<file path="config.mk">
export PLATFORM = asap7
export DESIGN_NAME = io_filter
export DESIGN_NICKNAME = d
export VERILOG_FILES = /design/src/rtl/io_filter.sv
export SDC_FILE = /design/constraint.sdc
export NUM_CORES = 1
export LEC_CHECK = 0
export BUFFER_PORTS_ARGS = -buffer_cell BUFx2_ASAP7_75t_R
export CAP_MARGIN = 0
export CORE_MARGIN = 1.2
export CORE_UTILIZATION = 50
export CORNER = TC
export DETAILED_ROUTE_END_ITERATION = 7
export PLACE_DENSITY_LB_ADDON = 0.05
export SYNTH_ARGS = -nofsm -noshare
export SYNTH_HDL_FRONTEND = slang
export SYNTH_SLANG_ARGS = --single-unit
</file>
<file path="constraint.sdc">
# times in ps, capacitances in fF
create_clock -name clk -period 561 [get_ports clk]
set_clock_uncertainty 5 [all_clocks]
set_input_delay 56.1 -clock clk [delete_from_list [all_inputs] [get_ports clk]]
set_output_delay 56.1 -clock clk [all_outputs]
set_load 5 [all_outputs]
</file>
<file path="src/rtl/io_filter.sv">
// io_filter: per-pin input conditioning and output latch.
// Each pin passes through a two-flop synchroniser and a saturating debounce
// counter before its value reaches the MCU. Edge pulses come from comparing
// the stable value with its one-cycle-delayed copy. Output pins read back
// their own latch value instead of the pad.
// Interface note: there is no valid/ready handshake. Every input is sampled
// on every rising edge of clk, and every output is a registered level or a
// one-cycle pulse.
module io_filter #(
    parameter int IO_PINS        = 16,
    parameter int DEB_W          = 4,
    parameter int DEFAULT_THRESH = 3
) (
    input  logic               clk,
    input  logic               rst,
    input  logic [IO_PINS-1:0] pin_dir,
    input  logic [IO_PINS-1:0] pin_data_in,
    output logic [IO_PINS-1:0] pin_data_out,
    input  logic [IO_PINS-1:0] mcu_out,
    input  logic [IO_PINS-1:0] mcu_we,
    output logic [IO_PINS-1:0] mcu_in,
    output logic [IO_PINS-1:0] mcu_rise,
    output logic [IO_PINS-1:0] mcu_fall,
    input  logic               cfg_we,
    input  logic [DEB_W-1:0]   cfg_wdata
);

    logic [IO_PINS-1:0] s1, s2, st, pst, out;
    logic [IO_PINS-1:0] st_nxt;
    logic [DEB_W-1:0]   cnt     [IO_PINS];
    logic [DEB_W-1:0]   cnt_nxt [IO_PINS];
    logic [DEB_W-1:0]   thr;

    // Debounce decision per pin: output pins mirror the latch, input pins
    // accept s2 once it has disagreed with st for more than thr cycles.
    always_comb begin
        st_nxt = st;
        for (int i = 0; i < IO_PINS; i++) begin
            cnt_nxt[i] = '0;
            if (pin_dir[i]) begin
                st_nxt[i]  = out[i];
                cnt_nxt[i] = '0;
            end else if (s2[i] == st[i]) begin
                cnt_nxt[i] = '0;
            end else if (cnt[i] >= thr) begin
                st_nxt[i]  = s2[i];
                cnt_nxt[i] = '0;
            end else begin
                cnt_nxt[i] = cnt[i] + 1'b1;
            end
        end
    end

    // Synchroniser, stable/previous values and output latch.
    always_ff @(posedge clk or posedge rst) begin
        if (rst) begin
            s1  <= '0;
            s2  <= '0;
            st  <= '0;
            pst <= '0;
            out <= '0;
        end else begin
            s1  <= pin_data_in;
            s2  <= s1;
            st  <= st_nxt;
            pst <= st;
            out <= (out & ~mcu_we) | (mcu_out & mcu_we);
        end
    end

    // Per-pin debounce counters.
    always_ff @(posedge clk or posedge rst) begin
        if (rst) begin
            for (int i = 0; i < IO_PINS; i++) cnt[i] <= '0;
        end else begin
            for (int i = 0; i < IO_PINS; i++) cnt[i] <= cnt_nxt[i];
        end
    end

    // Shared debounce threshold; a write takes effect from the next cycle.
    always_ff @(posedge clk or posedge rst) begin
        if (rst) begin
            thr <= DEB_W'(DEFAULT_THRESH);
        end else if (cfg_we) begin
            thr <= cfg_wdata;
        end
    end

    // Edge pulses come straight from registers, so they are glitch-free.
    always_comb begin
        mcu_in       = st;
        pin_data_out = out;
        mcu_rise     = st & ~pst;
        mcu_fall     = ~st & pst;
    end

endmodule

</file>
==> results of run 1 <==
[path summary, 6_finish.rpt]
kind | end | slack, ps
min in group asynchronous | pin_data_out[9] | 15
setup reg to reg | mcu_in[4] | 200
max in group asynchronous | cnt[37] | 391
hold / removal | thr[0] | 3
setup / recovery | mcu_in[4] | 200
hold reg to reg | s2[3] | 39
[what timing repair did]
| action | in CTS | in global routing |
|---|---|---|
| hold buffers | 82 | 7 |
| hold endpoints to repair | 40 | 7 |
| setup buffers | 0 | 0 |
[stage by stage]
stage	hold WS, ps	util, %
2_1_floorplan	40.7	-
3_3_place_gp	42.0	59.4
3_5_place_dp	42.5	59.4
4_1_cts	0.0622	64.5
5_1_grt	0.0997	64.8
6_report	2.98	64.8
[layout by cell type, fill, tap and decap left out, types with 18 or more instances in the layout]
cell type	count
AND3x1	31
AO21x1	28
OA21x2	40
NAND2x1	61
INVx1	100
DFFASRHQNx1	148
OAI21x1	18
XOR2x2	38
OR3x1	20
BUFx2	224
BUFx10	19
AND2x2	57
TIEHIx1	148
NOR2x1	26
[power by group through the flow]
stage / clock [mW] / combinational (mW) / sequential (mW)
detailed placement: 0 / 0.190 / 0.288
floorplan: 0 / 0.153 / 0.284
finish: 0.287 / 0.200 / 0.283
CTS: 0.292 / 0.200 / 0.283
global placement: 0 / 0.187 / 0.287
global route: 0.300 / 0.210 / 0.285
[cell families after synthesis]
group / after synthesis
flops: 148
buf+inv: 116
simple gates: 233
other cells: 1
fa+ha+maj: 1
xor+xnor: 55
compound gates: 138
[metal layers]
layer	global-route usage (%)	vias up	wire length [um]
M3	18.1	361	1050
M1	-	2874	-
M2	17.3	4166	716
M6	0	0	0
M7	0	-	0
M5	2.74	0	88
M4	2.84	94	146
[critical path, delay by kind of cell (launching register included)]
family	cells	cell delay, ps
buffers and inverters	1	56
and+or+nand+nor	1	37
DFF	1	130
AOI/OAI and AO/OA	3	101
[flip-flops by register name, indices dropped and copies added, names as in the netlist]
name	cells
pst	16
cnt	64
s2	16
mcu_in	16
thr	4
pin_data_out	16
s1	16
[cell type report]
| cell class | count | area, um2 |
|---|---|---|
| Tie cell | 148 | 6.47 |
| Timing Repair Buffer | 226 | 16.5 |
| Sequential cell | 148 | 56.1 |
| Fill cell | 1148 | 75.4 |
| Clock buffer | 22 | 4.23 |
| Multi-Input combinational cell | 427 | 46.7 |
| Clock inverter | 10 | 0.846 |
| Tap cell | 108 | 3.15 |
| Inverter | 104 | 4.69 |
==> reports/qor.csv, run 1 <==
metric,value,unit
p_leak,91.4,nW
gp_congestion,0.545,
synth_comb_area_leader,simple AND/OR/NAND/NOR gates,
die_y,17.2,um
dp_cells,1072,
htree_num_levels,4,
syn_area,109,um2
peakVddDrop,0.00258,V
slew_viol_final,0,
grt_pass1_vias,7569,
start_util,50.9,%
async_reset_ff_share,100,%
vias_per_cell,6.28,
ant_nets,0,
drcViolationCount,0,
clk_pin_slew,15,ps
finalCritPeriodShare,64.4,%
dp_hpwl,1400,um
syn_inst,692,
power_frac_seq,36.8,%
grt.total_usage,8.39,%
rsz0062_at_grt,no,
first_iter_violations,157,
final-hold-violation-count,0,
p_per_area,5550,mW/mm2
clock-root-buffer,BUFx4,
crit_type,flip-flop to flip-flop,
synth-seq-cells,148,
synth_compound_area_share,14.7,%
synth.avg_cell_area,0.157,um2
layout.nets,1143,
yosysMostFrequentCell,DFFASRHQNx1,
drive_gt1_share,41.3,%
netlist-cell-type-count,38,
whs_path_depth,4,
power.internal,512,uW
worst_slack,200,ps
setup_viol,0,
arrival,418,ps
synth_common_cells,"DFFASRHQNx1 (148), INVx1 (101), NAND2x1 (61)",
syn_to_final_growth,27.4,%
final_area,139,um2
num_rows,54,
post_cts_resized,0,
critPathMaxStageDelay,130,ps
synth_area_leaders,"DFFASRHQNx1 (52%), XOR2x2 (5.6%), NAND2x1 (4.9%), AND2x2 (4.6%), INVx1 (4.1%)",
reg2reg_from,thr[2],
layout_min_cycle_time,361,ps
post-synth-top-area-fraction,51.5,%
core,214,um2
crit_fanout,19,
synthAdderAreaFrac,0.120,%
synth_xor_area_share,8.13,%
pwr-share-clk,37.3,%
dp_slack,200,ps
cp_cell_sequence,"INVx5, AO222x2, OR3x1, AO221x1, OAI21x1",
drt-wirelength-per-cell,1.68,um
cts_buffers,17,
yosys.area_share.simple,19.9,%
clock_sinks,148,
die_w,17.2,um
status,finished clean,
ys_seq_area_share,51.5,%
power.total,770,uW
cp_slowest_cell,DFFASRHQNx1,
io_pins,135,
worstHoldStart,cfg_wdata[0],
insertion_delay,84,ps
hp-class,input port to flip-flop,
reg2reg_depth,5,
startpoint,thr[2],
tightest_slew,197,ps
antennaDiodeCount,0,
p_sw,258,uW
post-synth-top-area-cell,DFFASRHQNx1,
overflow,0,
fin_cells,1193,
switching_share,33.5,%
grt_max_degree,73,
dpl-instance-area,127,um2
combPwrFrac,26.0,%
slew_headroom,38.6,%
io_buffers,134,
die_area,294,um2
fin_tns_setup,0,ps
worst_setup_path_start_kind,flip-flop,
dr.pass1.iters,4,
vias,7495,
grt_pass1_wl,3360,um
clock_path_buffers,2,
cp.required,618,ps
ys.flop_type,DFFASRHQNx1,
fmax,2770,MHz
end_kind,flip-flop,
cts_tree,built,
yosysWarnings,1,
wl,2000,um
cap_violations,0,
No activity file was read; power rests on OpenSTA's default activity.
==> run 2: changes to the inputs <==
==> constraint.sdc (replaced) <==
# times in ps, capacitances in fF
create_clock -name clk -period 320 [get_ports clk]
set_clock_uncertainty 5 [all_clocks]
set_input_delay 32 -clock clk [delete_from_list [all_inputs] [get_ports clk]]
set_output_delay 32 -clock clk [all_outputs]
set_load 5 [all_outputs]
==> run 2 against run 1 <==
  * Worst hold slack better by 3.5 ps
  * Combinational power is 89% higher
  * Final area increased by 5.0%
  * First-iteration DRC count grew 39%
  * Cell count grew 7.6%
==> reports/qor.csv, run 2 (synthesis gave the netlist of run 1 again) <==
metric,value,unit
largest_register,cnt,
cts_tree,built,
grt_pass1_vias,7954,
grt.total_usage,8.86,%
io_pins,135,
setup_viol,0,
ant_nets,0,
reg2reg_depth,6,
tightest_slew,158,ps
startpoint,thr[3],
post_cts_resized,0,
cp_cell_sequence,"INVx2, BUFx3, OAI22x1, AO21x1, NOR3x1, AND3x1",
status,finished clean,
die_y,17.2,um
htree_num_levels,4,
use_m3,20.0,%
layout_min_cycle_time,282,ps
insertion_delay,84,ps
start_util,50.9,%
wl,2120,um
utilization,68.0,%
crit_fanout,12,
drive_gt1_share,45.8,%
fmax,3550,MHz
layout_commonest_cell,BUFx2,
dr.pass1.iters,4,
dp_hpwl,1440,um
power.total,1.37,mW
dp_cells,1081,
dp_slack,40.6,ps
io_buffers,134,
drt-wirelength-per-cell,1.65,um
hold_slack,6.45,ps
clk_pin_slew,16,ps
p_per_area,9390,mW/mm2
gp_congestion,0.559,
grt_pass1_wl,3540,um
use_m4,3.05,%
busiest_layer,M3,
largest_reg_flops,64,
syn_to_final_growth,33.8,%
peakVddDrop,0.00371,V
worst_slack,38.2,ps
first_iter_violations,219,
core,214,um2
antennaDiodeCount,0,
cp_slowest_cell,DFFASRHQNx1,
slew_viol_final,0,
layout.nets,1234,
cp.required,378,ps
clock_path_buffers,2,
layout_common_cells,"BUFx2 (307), DFFASRHQNx1 (148), TIEHIx1 (148)",
cap_violations,0,
grt_use_m2,17.4,%
fin_tns_setup,0,ps
n_fill_cell,1092,
grt_max_degree,59,
worst_setup_path_start_kind,flip-flop,
clock_sinks,148,
vias_per_cell,6.17,
slew_headroom,50.8,%
fin_cells,1284,
end_kind,flip-flop,
die_area,294,um2
die_w,17.2,um
seqCellArea,56.1,um2
multi_input_area,46.7,um2
num_rows,54,
final_area,146,um2
cts_buffers,17,
p_leak,98.4,nW
dpl-instance-area,128,um2
arrival,340,ps
drcViolationCount,0,
overflow,0,
finalCritPeriodShare,88.1,%
rsz0062_at_grt,no,
reg2reg_from,thr[3],
clock-root-buffer,BUFx4,
critPathMaxStageDelay,68,ps
crit_type,flip-flop to flip-flop,
vias,7921,
final-hold-violation-count,0,
hp-class,input port to asynchronous set/reset pin,
run 2: cell types whose count changed in the layout (fill, tap and decap cells not counted):
cell    delta
BUFx10     -2
BUFx2     +83
BUFx3      +4
BUFx6f     +5
BUFx8      +1
INVx3      -1
INVx4      -1
INVx5      +2
run 2: per-layer routing:
layer	wire, um	part of all wire [%]
M2	736	35
M3	1140	54
M4	161	7.6
M5	79	3.7
M6	0	0
M7	0	0
run 2: layout make-up:
cell class,instances,area share (%)
Clock inverter,10,0.611
Tie cell,148,4.44
Inverter,104,3.22
Timing Repair Buffer,317,16.2
Sequential cell,148,38.5
Multi-Input combinational cell,427,32.1
Clock buffer,22,2.79
Tap cell,108,2.16
run 2: where the power goes:
part | leakage, nW | switching, mW | total (mW) | internal (mW)
clock network | 7.00 | 0.223 | 0.496 | 0.273
registers | 24.6 | 0.0424 | 0.494 | 0.451
logic | 66.8 | 0.198 | 0.378 | 0.181
total | 98.4 | 0.463 | 1.37 | 0.905
run 2: worst max-delay path, delay by kind of cell (launching register included):
kind,cells,cell delay (ps)
DFF,1,68
buffers and inverters,2,79
and+or+nand+nor,2,52
AOI/OAI and AO/OA,2,52
run 2: path summary, 6_finish.rpt:
path / end / slack [ps]
max: cnt[34] / 38
min: cnt[51] / 6
max in group asynchronous: mcu_in[0] / 187
min in group clk: pin_data_out[14] / 8
max reg2reg: cnt[34] / 38
min reg2reg: s2[1] / 38
run 2: what timing repair did:
item,4_1_cts,5_1_grt
hold buffers,168,3
setup buffers,0,0
endpoints found under the hold margin,124,3
==> run 3: changes to the inputs <==
--- a/config.mk
+++ b/config.mk
@@ -5,13 +5,16 @@
 export SDC_FILE = /design/constraint.sdc
 export NUM_CORES = 1
 export LEC_CHECK = 0
+export ABC_CLOCK_PERIOD_IN_PS = 320
 export BUFFER_PORTS_ARGS = -buffer_cell BUFx2_ASAP7_75t_R
 export CAP_MARGIN = 0
 export CORE_MARGIN = 1.2
 export CORE_UTILIZATION = 50
 export CORNER = TC
 export DETAILED_ROUTE_END_ITERATION = 7
+export HOLD_SLACK_MARGIN = 15.0
 export PLACE_DENSITY_LB_ADDON = 0.05
+export REMOVE_ABC_BUFFERS = 1
 export SYNTH_ARGS = -nofsm -noshare
 export SYNTH_HDL_FRONTEND = slang
 export SYNTH_SLANG_ARGS = --single-unit
==> run 3 against run 2 <==
  * Critical path depth did not move
  * Via count rose by 5.3%
  * Sequential power barely moved
  * Sequential cell count did not move
  * Largest power group unchanged
  * Clock power rose by 2%
  * Register-to-register slack got worse by 14 ps
  * Sequential share of layout area fell by 1.5 points
  * Highest routed layer unchanged
  * Final area rose by 4.1%
==> reports/qor.csv, run 3 (synthesis gave the netlist of run 1 again) <==
metric,value,unit
slew_viol_final,0,
layout_min_cycle_time,296,ps
start_util,50.9,%
power.internal,907,uW
worst_setup_path_start_kind,flip-flop,
rsz0062_at_grt,no,
io_pins,135,
hold_slack,21.0,ps
switching_share,35.2,%
num_rows,54,
p_per_area,9230,mW/mm2
dp_hpwl,1390,um
tightest_slew,229,ps
vias,8341,
finalCritPeriodShare,92.5,%
die_w,17.2,um
antennaDiodeCount,0,
n_fill_cell,1076,
drive_gt1_share,49.2,%
p_leak,104,nW
first_iter_violations,249,
clock-root-buffer,BUFx4,
status,finished clean,
endpoint,mcu_in[0],
overflow,0,
p_sw,493,uW
layout.nets,1312,
htree_num_levels,4,
reg2reg_from,thr[0],
die_area,294,um2
vias_per_cell,6.12,
core,214,um2
cap_violations,0,
post_cts_resized,0,
grt_pass1_wl,3660,um
reg2reg_depth,6,
clock_path_buffers,2,
crit_type,flip-flop to flip-flop,
dp_slack,30.2,ps
slew_headroom,28.4,%
cp.required,381,ps
multi_input_area,46.7,um2
cts_tree,built,
peakVddDrop,0.00578,V
drcViolationCount,0,
setup_viol,0,
ant_nets,0,
power_frac_seq,35.2,%
clk_pin_slew,16,ps
insertion_delay,86,ps
combPwrFrac,28.7,%
grt_max_degree,51,
pwr-share-clk,36.1,%
grt.total_usage,9.17,%
dr.pass1.iters,4,
end_kind,flip-flop,
syn_to_final_growth,39.2,%
crit_fanout,14,
largest_register,cnt,
layout_commonest_cell,BUFx2,
startpoint,thr[0],
grt_pass1_vias,8280,
seqCellArea,56.1,um2
whs_path_depth,5,
post-cts-setup-buffers,0,
fmax,3380,MHz
layout_common_cells,"BUFx2 (387), DFFASRHQNx1 (148), TIEHIx1 (148)",
r2r_end,mcu_in[0],
cts_buffers,17,
postCtsHoldBufs,223,
final-hold-violation-count,0,
io_buffers,134,
hp-class,input port to flip-flop,
gp_congestion,0.549,
die_y,17.2,um
r2r_slack,24,ps
clock_sinks,148,
largest_reg_flops,64,
worst_slack,24.1,ps
wl,2200,um
arrival,357,ps
drt-wirelength-per-cell,1.62,um
## run 3: metal layers
metal | wire length [um] | vias to the layer above | global-route usage, %
M1 | - | 3212 | -
M5 | 84 | 0 | 2.85
M2 | 748 | 4587 | 17.9
M7 | 0 | - | 0
M4 | 160 | 100 | 2.80
M6 | 0 | 0 | 0
M3 | 1210 | 442 | 20.9
## run 3: cell type report
| class | instances | area share, % |
|---|---|---|
| sequential | 148 | 37.0 |
| multi-input combinational | 427 | 30.8 |
| timing repair buffer | 395 | 19.3 |
| tie | 148 | 4.27 |
| inverter | 104 | 3.10 |
| clock buffer | 18 | 2.36 |
| tap | 108 | 2.08 |
| clock inverter | 14 | 1.12 |
## run 3: worst min path at each step
stage	from	endpoint	slack, ps
3_3_place_gp	pin_data_in[2]	s1[2]	32
5_1_grt	mcu_we[12]	pin_data_out[12]	16
6_report	mcu_we[12]	pin_data_out[12]	21
3_5_place_dp	pin_data_in[8]	s1[8]	32
2_1_floorplan	pin_data_in[0]	s1[0]	17
4_1_cts	mcu_out[6]	pin_data_out[6]	4
## run 3: per-stage QoR
stage / cell area, um2 / power [mW] / TNS (ps) / std cells / util, %
global route: 152 / 1.45 / 0 / 1362 / 70.8
floorplan: 114 / 0.760 / -21146 / 827 / -
global placement: 128 / 0.835 / 0 / 1077 / 59.7
detailed placement: 128 / 0.841 / 0 / 1077 / 59.7
CTS: 149 / 1.40 / 0 / 1332 / 69.8
finish: 152 / 1.40 / 0 / 1362 / 70.8
## run 3: power by group through the flow
stage / Sequential, mW / Combinational [mW] / Clock, mW
floorplan: 0.503 / 0.257 / 0
global placement: 0.500 / 0.335 / 0
detailed placement: 0.502 / 0.339 / 0
CTS: 0.493 / 0.392 / 0.512
global route: 0.496 / 0.421 / 0.530
finish: 0.493 / 0.402 / 0.505
## run 3: critical path, stage by stage (launching register included)
cell and delay (ps):
DFFASRHQNx1 59, INVx1 45, OA211x2 63, AOI221x1 29, OR4x1 27, AND4x1 31, BUFx2 19
